**config.mk**
```make
export PLATFORM = asap7
export DESIGN_NAME = seg7_scan_driver
export DESIGN_NICKNAME = d
export VERILOG_FILES = /design/src/rtl/seg7_pkg.sv /design/src/rtl/seg7_hex_font.sv /design/src/rtl/seg7_scan_driver.sv
export SDC_FILE = /design/constraint.sdc
export NUM_CORES = 1
export LEC_CHECK = 0
export BUFFER_PORTS_ARGS = -buffer_cell BUFx2_ASAP7_75t_R
export CORE_ASPECT_RATIO = 1.75
export CORE_MARGIN = 1.5
export CORE_UTILIZATION = 30
export CORNER = TC
export CTS_BUF_LIST = BUFx4_ASAP7_75t_R BUFx8_ASAP7_75t_R
export DETAILED_ROUTE_END_ITERATION = 6
export PLACE_DENSITY = 0.46
export SLEW_MARGIN = 10
export SYNTH_ARGS = -nofsm -noshare
export SYNTH_HDL_FRONTEND = slang
export SYNTH_SLANG_ARGS = --single-unit
```
**constraint.sdc**
```tcl
# times in ps, capacitances in fF
create_clock -name clk -period 431 [get_ports clk]
set_clock_uncertainty 15 [all_clocks]
set_input_delay 86.2 -clock clk [delete_from_list [all_inputs] [get_ports clk]]
set_output_delay 86.2 -clock clk [all_outputs]
set_load 2 [all_outputs]
```
**src/rtl/seg7_pkg.sv**
```systemverilog
// seg7_pkg: shared font table, segment bit positions and prescaler sizing for the seg7 scan driver.
package seg7_pkg;

    localparam int SEG_A  = 0;
    localparam int SEG_B  = 1;
    localparam int SEG_C  = 2;
    localparam int SEG_D  = 3;
    localparam int SEG_E  = 4;
    localparam int SEG_F  = 5;
    localparam int SEG_G  = 6;
    localparam int SEG_DP = 7;

    // Active-high patterns, bit order g..a
    localparam logic [6:0] FONT_0 = 7'h3F;
    localparam logic [6:0] FONT_1 = 7'h06;
    localparam logic [6:0] FONT_2 = 7'h5B;
    localparam logic [6:0] FONT_3 = 7'h4F;
    localparam logic [6:0] FONT_4 = 7'h66;
    localparam logic [6:0] FONT_5 = 7'h6D;
    localparam logic [6:0] FONT_6 = 7'h7D;
    localparam logic [6:0] FONT_7 = 7'h07;
    localparam logic [6:0] FONT_8 = 7'h7F;
    localparam logic [6:0] FONT_9 = 7'h6F;
    localparam logic [6:0] FONT_A = 7'h77;
    localparam logic [6:0] FONT_B = 7'h7C;
    localparam logic [6:0] FONT_C = 7'h39;
    localparam logic [6:0] FONT_D = 7'h5E;
    localparam logic [6:0] FONT_E = 7'h79;
    localparam logic [6:0] FONT_F = 7'h71;

    localparam logic [15:0][6:0] FONT = {
        FONT_F, FONT_E, FONT_D, FONT_C, FONT_B, FONT_A, FONT_9, FONT_8,
        FONT_7, FONT_6, FONT_5, FONT_4, FONT_3, FONT_2, FONT_1, FONT_0
    };

    function automatic int cnt_width(input int div);
        return (div > 1) ? $clog2(div) : 1;
    endfunction

endpackage

```
**src/rtl/seg7_hex_font.sv**
```systemverilog
// seg7_hex_font: combinational hex nibble to active-high a..g segment pattern.
module seg7_hex_font
    import seg7_pkg::*;
(
    input  logic [3:0] nib,
    output logic [6:0] pat
);

    always_comb begin
        pat = FONT[nib];
    end

endmodule

```
**src/rtl/seg7_scan_driver.sv**
```systemverilog
// seg7_scan_driver: double-buffered, time-multiplexed DIGITS-digit seven-segment driver.
// Define SEG7_LZ_BLANK_EN to blank leading zero digits (digit 0 always shown).
module seg7_scan_driver
    import seg7_pkg::*;
#(
    parameter int DIGITS         = 4,
    parameter int CLK_DIV        = 50000,
    parameter int SEG_ACTIVE_LOW = 1,
    parameter int AN_ACTIVE_LOW  = 1
) (
    input  logic                  clk,
    input  logic                  rst_n,
    input  logic                  en,
    input  logic                  load,
    input  logic [4*DIGITS-1:0]   value,
    input  logic [DIGITS-1:0]     dp,
    output logic [7:0]            seg,
    output logic [DIGITS-1:0]     an,
    output logic                  frame_done
);

    localparam int CW = cnt_width(CLK_DIV);
    localparam int IW = (DIGITS > 1) ? $clog2(DIGITS) : 1;
    localparam logic [CW-1:0] CNT_LAST = CW'(CLK_DIV - 1);
    localparam logic [IW-1:0] IDX_LAST = IW'(DIGITS - 1);
    localparam logic [7:0] SEG_OFF = (SEG_ACTIVE_LOW != 0) ? 8'hFF : 8'h00;
    localparam logic [DIGITS-1:0] AN_OFF = (AN_ACTIVE_LOW != 0) ? '1 : '0;

    logic [CW-1:0]       cnt_q, cnt_d;
    logic [IW-1:0]       idx_q, idx_d;
    logic [7:0]          seg_q, seg_d;
    logic [DIGITS-1:0]   an_q, an_d;
    logic                frame_done_q, frame_done_d;
    logic [4*DIGITS-1:0] pend_val_q, pend_val_d, disp_val_q, disp_val_d;
    logic [DIGITS-1:0]   pend_dp_q, pend_dp_d, disp_dp_q, disp_dp_d;

    logic                tick, last, boundary, blank, dp_sel;
    logic [3:0]          nib;
    logic [6:0]          pat;
    logic [7:0]          seg_raw;
    logic [DIGITS-1:0]   an_hot;

    seg7_hex_font u_font (
        .nib (nib),
        .pat (pat)
    );

    always_comb begin
        nib    = 4'h0;
        dp_sel = 1'b0;
        an_hot = '0;
        for (int i = 0; i < DIGITS; i++) begin
            if (IW'(i) == idx_q) begin
                nib       = disp_val_q[4*i +: 4];
                dp_sel    = disp_dp_q[i];
                an_hot[i] = 1'b1;
            end
        end
    end

`ifdef SEG7_LZ_BLANK_EN
    logic [IW-1:0] top_idx;

    // Highest nonzero nibble; digits above it are blanked
    always_comb begin
        top_idx = '0;
        for (int i = 1; i < DIGITS; i++) begin
            if (disp_val_q[4*i +: 4] != 4'h0) top_idx = IW'(i);
        end
        blank = idx_q > top_idx;
    end
`else
    always_comb begin
        blank = 1'b0;
    end
`endif

    always_comb begin
        seg_raw                = 8'h00;
        seg_raw[SEG_G:SEG_A]   = blank ? 7'h00 : pat;
        seg_raw[SEG_DP]        = dp_sel;
        tick                   = en && (cnt_q == CNT_LAST);
        last                   = idx_q == IDX_LAST;
        boundary               = tick && last;
        cnt_d                  = en ? (tick ? '0 : cnt_q + CW'(1)) : cnt_q;
        idx_d                  = tick ? (last ? '0 : idx_q + IW'(1)) : idx_q;
        seg_d                  = !en ? SEG_OFF : tick ? ((SEG_ACTIVE_LOW != 0) ? ~seg_raw : seg_raw) : seg_q;
        an_d                   = !en ? AN_OFF : tick ? ((AN_ACTIVE_LOW != 0) ? ~an_hot : an_hot) : an_q;
        frame_done_d           = boundary;
        pend_val_d             = load ? value : pend_val_q;
        pend_dp_d              = load ? dp : pend_dp_q;
        // A load landing on the boundary goes straight to the display buffer
        disp_val_d             = boundary ? (load ? value : pend_val_q) : disp_val_q;
        disp_dp_d              = boundary ? (load ? dp : pend_dp_q) : disp_dp_q;
    end

    always_ff @(posedge clk or negedge rst_n) begin
        if (!rst_n) begin
            cnt_q        <= '0;
            idx_q        <= '0;
            seg_q        <= SEG_OFF;
            an_q         <= AN_OFF;
            frame_done_q <= 1'b0;
            pend_val_q   <= '0;
            pend_dp_q    <= '0;
            disp_val_q   <= '0;
            disp_dp_q    <= '0;
        end else begin
            cnt_q        <= cnt_d;
            idx_q        <= idx_d;
            seg_q        <= seg_d;
            an_q         <= an_d;
            frame_done_q <= frame_done_d;
            pend_val_q   <= pend_val_d;
            pend_dp_q    <= pend_dp_d;
            disp_val_q   <= disp_val_d;
            disp_dp_q    <= disp_dp_d;
        end
    end

    assign seg        = seg_q;
    assign an         = an_q;
    assign frame_done = frame_done_q;

endmodule

```
==> metrics.md, run 1 <==
| Metric | Value |
|---|---|
| Tot GR Track Use | `0.04716` |
| Starting Density | `0.3040` |
| Clock period minus worst slack | `394.9 ps` |
| Post CTS Setup Buffer Count | `0` |
| Post-route DRC | `0` |
| Final period util | `0.9162` |
| Flop2flop setup slack | `36 ps` |
| RSZ-0062 raised after global routing | `false` |
| Hold buffers post-CTS | `0` |
| Maximum buffer depth of the clock tree | `2` |
| CTS Buf Count | `9` |
| Routed WL per cell | `1.699 um` |
| Final WL | `977 um` |
| Clk pin slew, worst setup/hold paths | `23 ps` |
| F_max | `2532 MHz` |
| Die Wd | `12.94 um` |
| 1st-iter DRT viols | `77` |
| Synth cell types | `32` |
| Gr ovfl total | `0` |
| Synth Warn # | `1` |
| Type of the worst min-delay path | `in2async` |
| Worst-Margin Slew | `152.6 ps` |
| Critical path data required time | `462 ps` |
| Syn Area/Cell | `0.1554 um^2` |
| Status | `complete, no violations` |
| Critical path type | `reg2reg` |
| First-pass GRT wire length | `1602 um` |
| RePlAce Congestion | `0.5047` |
| Core Footprint | `170.8 um^2` |
| Die Height | `20.40 um` |
| Post-Syn Instances | `334` |
| Pin count of the biggest net entering global routing | `46` |
| Max Cap Viol | `0` |
| Power density over the cells | `7203 nW/um^2` |
| Synthesized area | `51.91 um^2` |
| Setup violators final | `0` |
| Layout Nets | `466` |
| Share of cells above drive strength 1 | `0.3333` |
| Critical Path AT | `426 ps` |
| Worst IR Drop VDD | `1.972 mV` |
| Final Hold Violating Endpoints | `0` |
| Slew Limit Headroom | `0.5230` |
| Buffers added on ports | `36` |
| Leakage power | `40.55 nW` |
| Final Max Tran Viols | `0` |
| Async SR Flop Fraction | `1.000` |
| Dpl hpwl | `750 um` |
| Post-synth top flop | `DFFASRHQNx1` |
| Syn-to-layout area delta | `19.30%` |
| I/O pin cnt | `37` |
| DIE AREA | `264.0 um^2` |
| Via count | `3251` |
| Antenna Cells | `0` |
| H-tree depth | `3` |
| CTS sink count | `71` |
| Post-DRT Antenna Nets | `0` |
| PostCTS Resize Cnt | `0` |
| Vias in the first global route | `3170` |
| Worst setup margin | `36.13 ps` |
| Pre-Repair DR Iteration Count | `3` |
| Skew-Pair Late Insertion Delay | `64 ps` |
| CTS tree | `done` |
| Synthesis-stage register bit count | `71` |
| Row count | `64` |
| Place WS | `42.70 ps` |
| CTS Root Cell | `BUFx4` |
| Setup TNS | `0 ps` |
| Part of the Yosys area used for sequential elements | `0.5185` |
| DR vias/cell | `5.654` |
| Crit Path Max Fanout | `35` |
| CP Capture Type | `flop` |
| Worst Setup Start Kind | `flop` |
-- layout by cell type, fill, tap and decap left out, drive strengths merged, types with 2 or more instances in the layout --
cell type  netlist  routed
OR4             10      10
AO21            16      16
XNOR2            7       7
TIEHI            1      71
BUF             16      53
AND4             5       5
DFFASRHQN       71      71
OA21            41      41
NOR2            10      10
OR3             15      15
OAI21            9       9
AND2            20      20
XOR2             2       2
OR5              2       2
NOR3             4       4
OR2              5       5
INV             33      39
AND3             5       5
NAND2           43      43
AO211            2       2
AOI22            2       2
OA211            7       7
AOI21            5       5
-- cell families (layout without fill, tap and decap cells) --
logic type / after synthesis / count (layout) / share of synthesized area
flops: 71 / 71 / 0.5185
other cells: 1 / 71 / 0.0008427
buf+inv: 49 / 92 / 0.05899
simple gates: 119 / 119 / 0.2138
compound gates: 84 / 84 / 0.1775
fa+ha+maj: 1 / 1 / 0.002528
xor+xnor: 9 / 9 / 0.02781
-- registers in the layout, summed over array words and instances (netlist names) --
register,cells
seg,8
disp_dp_q,4
an,4
cnt_q,16
pend_val_q,16
frame_done,1
disp_val_q,16
idx_q,2
pend_dp_q,4
-- area by class of cell --
cell class	count	area, um^2
Fill cell	864	108.8
Sequential cell	71	26.91
Multi-Input combinational cell	213	21.88
Tap cell	128	3.732
Timing Repair Buffer	43	3.353
Tie cell	71	3.106
Inverter	33	1.473
Clock buffer	10	1.021
Clock inverter	6	0.4374
-- layer usage --
layer	track usage	wire, um	up-vias
M1	-	-	1258
M2	0.09502	370	1878
M3	0.1018	529	86
M4	0.01413	40	29
M5	0.01776	36	0
M6	0	0	0
M7	0	0	-
-- critical path, cell delays in order, from the launching register on --
cell and delay (ps):
DFFASRHQNx1 79, OR4x1 46, OR5x1 56, OR4x1 43, OR3x1 34, BUFx6f 34, INVx2 33, AO21x2 29
-- through the flow --
stage                     cell area (um^2)  hold WS (ps)  std cells  total power, mW    util
after floorplan                      54.97         40.18        404           0.3140       -
after global placement               60.46         42.35        559           0.3320  0.3541
after detailed placement             60.46         42.34        559           0.3332  0.3541
after CTS                            61.92         26.00        575           0.4505  0.3626
after global routing                 61.92         23.71        575           0.4630  0.3626
final                                61.92         23.76        575           0.4460  0.3626
-- cells in the mapped netlist, types with 3 or more instances --
cell type | instances | share of area
NOR3x1 | 4 | 0.012
AND4x1 | 5 | 0.0098
AND2x2 | 18 | 0.030
DFFASRHQNx1 | 71 | 0.52
AND3x1 | 5 | 0.0084
AO21x1 | 14 | 0.024
XNOR2x2 | 7 | 0.022
OA211x2 | 7 | 0.016
OA21x2 | 41 | 0.081
NAND2x1 | 43 | 0.072
BUFx6f | 3 | 0.0084
INVx1 | 31 | 0.026
OR4x1 | 10 | 0.020
OR2x2 | 5 | 0.0084
OAI21x1 | 9 | 0.020
OR3x1 | 15 | 0.025
BUFx2 | 11 | 0.015
AOI21x1 | 5 | 0.011
NOR2x1 | 10 | 0.017
-- power by group --
group / switching, mW / internal [mW] / total, mW
sequential: 0.0290 / 0.199 / 0.228
combinational: 0.0476 / 0.0517 / 0.0993
clock: 0.0721 / 0.0468 / 0.119
-- final timing paths --
| path | start | endpoint | cells past startpoint |
|---|---|---|---|
| min in group clk | value[13] | pend_val_q[13]$_DFF_PN0_ | 2 |
| worst max-delay path | cnt_q[9]$_DFFE_PN0P_ | disp_val_q[4]$_DFFE_PN0P_ | 7 |
| worst min register to register | seg[4]$_DFFE_PN1P_ | seg[4]$_DFFE_PN1P_ | 1 |
| worst min-delay path | rst_n | cnt_q[9]$_DFFE_PN0P_ | 1 |
| worst max register to register | cnt_q[9]$_DFFE_PN0P_ | disp_val_q[4]$_DFFE_PN0P_ | 7 |
| max in group asynchronous | rst_n | disp_val_q[4]$_DFFE_PN0P_ | 2 |
(Power assumes the default switching activity.)
==> inputs of run 2 (changes only) <==
- clock period: 431 -> 470 ps (I/O delays scaled with it)
==> metrics.md, run 2 (same netlist as run 1, synthesis figures left out) <==
| Metric | Value |
|---|---|
| Dpl hpwl | `757.4 um` |
| F_max | `2540 MHz` |
| Worst-Margin Slew | `133.9 ps` |
| Buffers added on ports | `36` |
| M3 routed WL | `546 um` |
| Core Footprint | `170.8 um^2` |
| PostCTS Resize Cnt | `0` |
| Type of the worst min-delay path | `in2async` |
| Tot GR Track Use | `0.04824` |
| Multi-input logic area | `21.88 um^2` |
| Slew Limit Headroom | `0.5814` |
| Status | `complete, no violations` |
| M4 wire length | `41 um` |
| Reg2reg end | `disp_val_q[4]$_DFFE_PN0P_` |
| Max Cap Viol | `0` |
| Hold buffers post-CTS | `0` |
| Total power | `0.4148 mW` |
| CTS sink count | `71` |
| CP Capture Type | `flop` |
| Worst-path cell chain | `OR4x1, OR5x1, OR4x1, OR3x1, BUFx6f, INVx2, AO21x2` |
| Gr ovfl total | `0` |
| Die Wd | `12.94 um` |
| R2R cell count | `7` |
| Antenna Cells | `0` |
| WP depth | `7` |
| Final period util | `0.8377` |
| Power density over the cells | `6675 nW/um^2` |
| Final std cells w/o fill | `574` |
| Critical path type | `reg2reg` |
| Worst IR Drop VDD | `1.786 mV` |
| Pin count of the biggest net entering global routing | `51` |
| Setup violators final | `0` |
| Top sig layer | `M5` |
| RePlAce Congestion | `0.4976` |
| First-pass GRT wire length | `1617 um` |
| Setup crit start | `cnt_q[9]$_DFFE_PN0P_` |
| Post-Place Cells | `558` |
| Worst reg2reg path startpoint | `cnt_q[9]$_DFFE_PN0P_` |
| Fillcell total | `888` |
| Setup TNS | `0 ps` |
| RSZ-0062 raised after global routing | `false` |
| Leakage power | `40.53 nW` |
| Maximum buffer depth of the clock tree | `2` |
| Critical path data required time | `502 ps` |
| Skew-Pair Late Insertion Delay | `65 ps` |
| Clock period minus worst slack | `393.7 ps` |
| Final WL | `990 um` |
| Vias in the first global route | `3060` |
| Top flop regs | `cnt_q (16), disp_val_q (16), pend_val_q (16)` |
| CTS Buf Count | `9` |
| Max incr delay on CP | `80 ps` |
| Layout Nets | `465` |
| CP dominant cell by count | `OR4x1` |
| DR vias/cell | `5.620` |
| Syn-to-layout area delta | `19.72%` |
| Leading cell types in the layout, fill and taps excluded | `71 x DFFASRHQNx1, 71 x TIEHIx1, 43 x NAND2x1` |
| CTS tree | `done` |
| Critical Path AT | `426 ps` |
| Register Area | `26.91 um^2` |
| H-tree depth | `3` |
| Post CTS Setup Buffer Count | `0` |
| Row count | `64` |
| WL M2 | `365 um` |
| Worst path slowest cell | `DFFASRHQNx1` |
| Final core occ | `0.3639` |
| WP buf/inv | `2` |
| Worst Setup Start Kind | `flop` |
| Crit Path Max Fanout | `35` |
| Final Max Tran Viols | `0` |
| Share of cells above drive strength 1 | `0.3318` |
| Flop2flop setup slack | `76 ps` |
| Crit path max-delay family | `simple AND/OR/NAND/NOR gates` |
| CTS Root Cell | `BUFx4` |
| Final Hold Violating Endpoints | `0` |
| Post-route DRC | `0` |
| Pre-Repair DR Iteration Count | `2` |
| Starting Density | `0.3040` |
| Post-DRT Antenna Nets | `0` |
| Routed WL per cell | `1.725 um` |
| Worst Setup EP | `disp_val_q[4]$_DFFE_PN0P_` |
| 1st-iter DRT viols | `103` |
| Via count | `3226` |
| Die Height | `20.40 um` |
| DIE AREA | `264.0 um^2` |
| Clk pin slew, worst setup/hold paths | `25 ps` |
| I/O pin cnt | `37` |
## run 2: changes by cell type in the layout (fill, tap and decap cells not counted), sizes merged
cell	previous run	this run
INV	39	38
CKINVDC	0	1
BUF	53	52
## run 2: how the worst min path moves through the flow
| stage | start | end | slack [ps] | cells past startpoint |
|---|---|---|---|---|
| after CTS | rst_n | cnt_q[1]$_DFFE_PN0P_ | 31 | 1 |
| after detailed placement | seg[4]$_DFFE_PN1P_ | seg[4]$_DFFE_PN1P_ | 43 | 1 |
| after global routing | rst_n | cnt_q[1]$_DFFE_PN0P_ | 30 | 1 |
| final | rst_n | cnt_q[1]$_DFFE_PN0P_ | 29 | 1 |
| after global placement | seg[4]$_DFFE_PN1P_ | seg[4]$_DFFE_PN1P_ | 42 | 1 |
| after floorplan | seg[4]$_DFFE_PN1P_ | seg[4]$_DFFE_PN1P_ | 40 | 1 |
## run 2: through the flow
step	hold slack [ps]	worst slack [ps]	area (um^2)
final	28.77	76.26	62.14
after global routing	29.64	66.48	62.14
after CTS	31.21	77.41	62.14
after detailed placement	42.93	73.82	60.38
after global placement	42.37	78.38	60.38
after floorplan	40.18	89.58	54.97
## run 2: power by group
| group | internal (mW) | switching, mW |
|---|---|---|
| registers | 0.182 | 0.0267 |
| logic | 0.0470 | 0.0438 |
| clock network | 0.0447 | 0.0703 |
| total | 0.274 | 0.141 |
## run 2: cell type report
type / instances / share of cell area
clock buffer: 10 / 0.01642
clock inverter: 6 / 0.01197
inverter: 33 / 0.02370
multi-input combinational: 213 / 0.3522
sequential: 71 / 0.4331
tap: 128 / 0.06007
tie: 71 / 0.04998
timing repair buffer: 42 / 0.05256
## run 2: per-layer routing
| metal | global-route usage | vias to the layer above |
|---|---|---|
| M5 | 0.01746 | 0 |
| M7 | 0 | - |
| M4 | 0.01504 | 31 |
| M6 | 0 | 0 |
| M1 | - | 1256 |
| M3 | 0.1038 | 84 |
| M2 | 0.09768 | 1855 |
==> inputs of run 3 (changes only) <==
- ABC_AREA: unset -> 1
- clock period: 470 -> 382 ps (I/O delays scaled with it)
==> metrics.md, run 3 <==
| Metric | Value |
|---|---|
| M3 Use GR | `0.1181` |
| GR Layer Usage M2 | `0.08689` |
| Starting Density | `0.3049` |
| Post-synthesis adder-cell area fraction | `0` |
| Hold Startpoint | `dp[1]` |
| CTS tree | `done` |
| Syn Area/Cell | `0.1464 um^2` |
| Synthesized area | `61.05 um^2` |
| R2R cell count | `10` |
| Buffers added on ports | `36` |
| Post-DRT Antenna Nets | `0` |
| Status | `complete, no violations` |
| Hold path depth | `2` |
| RePlAce Congestion | `0.5054` |
| Leakage power | `53.79 nW` |
| Core Footprint | `200.2 um^2` |
| Critical Path AT | `374 ps` |
| Placed cell areas | `69.04 um^2` |
| Post-Syn Instances | `417` |
| CP Capture Type | `flop` |
| Synth Warn # | `1` |
| Count leader, synth | `DFFASRHQNx1` |
| Critical path data required time | `415 ps` |
| Final Max Tran Viols | `0` |
| Vias in the first global route | `3663` |
| Design Area, Final | `71.53 um^2` |
| Die Height | `21.87 um` |
| Share of Yosys cell area claimed by the top area cell type | `0.4409` |
| Pre-Repair DR Iteration Count | `3` |
| Synthesis-stage register bit count | `71` |
| Post CTS Setup Buffer Count | `0` |
| Share of cells above drive strength 1 | `0.2117` |
| First-pass GRT wire length | `1907 um` |
| Worst setup margin | `41.03 ps` |
| Final WL | `1156 um` |
| CTS sink count | `71` |
| Compound-Gate Fraction of Synth Area | `0.1462` |
| Syn-to-layout area delta | `17.17%` |
| Part of the Yosys area used for sequential elements | `0.4409` |
| Via count | `3632` |
| Worst-Margin Slew | `190.6 ps` |
| Worst Setup Start Kind | `flop` |
| Type of the worst min-delay path | `in2reg` |
| Antenna Cells | `0` |
| Reg2reg end | `seg[1]$_DFFE_PN1P_` |
| Critical path type | `reg2reg` |
| GRT busiest layer | `M3` |
| Largest family of logic cells by synthesized area | `simple AND/OR/NAND/NOR gates` |
| Slew Limit Headroom | `0.4043` |
| DR vias/cell | `5.562` |
| Largest cells by area after synthesis | `DFFASRHQNx1 44%, NAND3x1 7.9%, NOR2x1 7.3%` |
| Total power | `0.4594 mW` |
| DIE AREA | `301.4 um^2` |
| PostCTS Resize Cnt | `0` |
| Synth cell types | `34` |
| 1st-iter DRT viols | `68` |
| Most frequent cells after synthesis | `71 x DFFASRHQNx1, 51 x NOR2x1, 46 x INVx1, 30 x BUFx2, 30 x NAND3x1` |
| Multi-input logic area | `28.69 um^2` |
| Hold buffers post-CTS | `0` |
| RSZ-0062 raised after global routing | `false` |
| Final Hold Violating Endpoints | `0` |
| I/O pin cnt | `37` |
| Power density over the cells | `6422 nW/um^2` |
| Maximum buffer depth of the clock tree | `2` |
| Final period util | `0.8926` |
| Yosys top cell by area | `DFFASRHQNx1` |
| Top flop regs | `cnt_q (16), disp_val_q (16), pend_val_q (16)` |
| WL M2 | `375 um` |
| M4 wire length | `51 um` |
| H-tree depth | `3` |
| Worst reg2reg path startpoint | `idx_q[0]$_DFFE_PN0P_` |
| Setup TNS | `0 ps` |
| Pin count of the biggest net entering global routing | `33` |
| Clock period minus worst slack | `341.0 ps` |
| Post-synth top flop | `DFFASRHQNx1` |
| Leading cell types in the layout, fill and taps excluded | `71 x DFFASRHQNx1, 71 x TIEHIx1, 51 x NOR2x1` |
| Fillcell total | `1006` |
| F_max | `2933 MHz` |
| Final std cells w/o fill | `653` |
| Layout Nets | `534` |
| Gr ovfl total | `0` |
| M4 usage | `0.01262` |
| Register Area | `26.91 um^2` |
| Clk pin slew, worst setup/hold paths | `29 ps` |
| Crit Path Max Fanout | `8` |
| CTS Root Cell | `BUFx4` |
| Setup violators final | `0` |
| Routed WL per cell | `1.770 um` |
| Async SR Flop Fraction | `1.000` |
| Tot GR Track Use | `0.04947` |
| Post-route DRC | `0` |
| Post-synthesis xor/xnor area fraction | `0.02627` |
| Worst min-delay path endpoint | `pend_dp_q[1]$_DFF_PN0_` |
| Place WS | `47.00 ps` |
| Row count | `69` |
| Post-Place Cells | `637` |
| Worst hold slack | `15.36 ps` |
| Skew-Pair Late Insertion Delay | `67 ps` |
| M3 routed WL | `692 um` |
| Max Cap Viol | `0` |
| Flop2flop setup slack | `41 ps` |
| Die Wd | `13.78 um` |
| Dpl hpwl | `920.2 um` |
| CTS Buf Count | `9` |
| Final core occ | `0.3573` |
| Worst IR Drop VDD | `1.991 mV` |
| Simple-Gate Fraction of Synth Area | `0.2976` |
-- run 3: layout make-up --
cell class	instances	area share
tie	71	0.04342
sequential	71	0.3763
timing repair buffer	48	0.05463
multi-input combinational	258	0.4011
tap	138	0.05626
inverter	51	0.03343
clock inverter	7	0.02201
clock buffer	9	0.01284
-- run 3: routing by layer --
metal | share of wire | up-vias
M6 | 0 | 0
M5 | 0.033 | 0
M2 | 0.32 | 2069
M4 | 0.044 | 32
M7 | 0 | -
M3 | 0.60 | 92
M1 | - | 1439
-- run 3: cell families (layout without fill, tap and decap cells) --
group,count (synthesis),in the layout
compound gates,82,82
xor+xnor,10,10
buf+inv,87,115
flops,71,71
other cells,1,71
simple gates,166,166
-- run 3: critical path, cell delays in order, from the launching register on --
cell	delay, ps
DFFASRHQNx1	79
BUFx3	44
INVx4	21
NOR3x1	16
NOR2x1	18
NAND2x2	29
NOR2x1	26
INVx1	18
NAND2x1	14
OR2x2	27
AOI21x1	11
-- run 3: power breakdown --
group	internal, mW	switching [mW]	total (mW)	leakage (nW)
logic	0.0380	0.0413	0.0793	38.4
clock network	0.0546	0.0959	0.150	2.00
registers	0.209	0.0202	0.230	13.4
total	0.302	0.157	0.459	53.8
-- run 3: worst max path at each step --
stage	slack, ps	end	startpoint
final	41	seg[1]$_DFFE_PN1P_	idx_q[0]$_DFFE_PN0P_
after global routing	25	seg[1]$_DFFE_PN1P_	idx_q[0]$_DFFE_PN0P_
after CTS	43	seg[1]$_DFFE_PN1P_	idx_q[0]$_DFFE_PN0P_
after detailed placement	47	seg[1]$_DFFE_PN1P_	idx_q[0]$_DFFE_PN0P_
after global placement	50	seg[1]$_DFFE_PN1P_	idx_q[0]$_DFFE_PN0P_
after floorplan	76	seg[6]$_DFFE_PN1P_	idx_q[1]$_DFFE_PN0P_
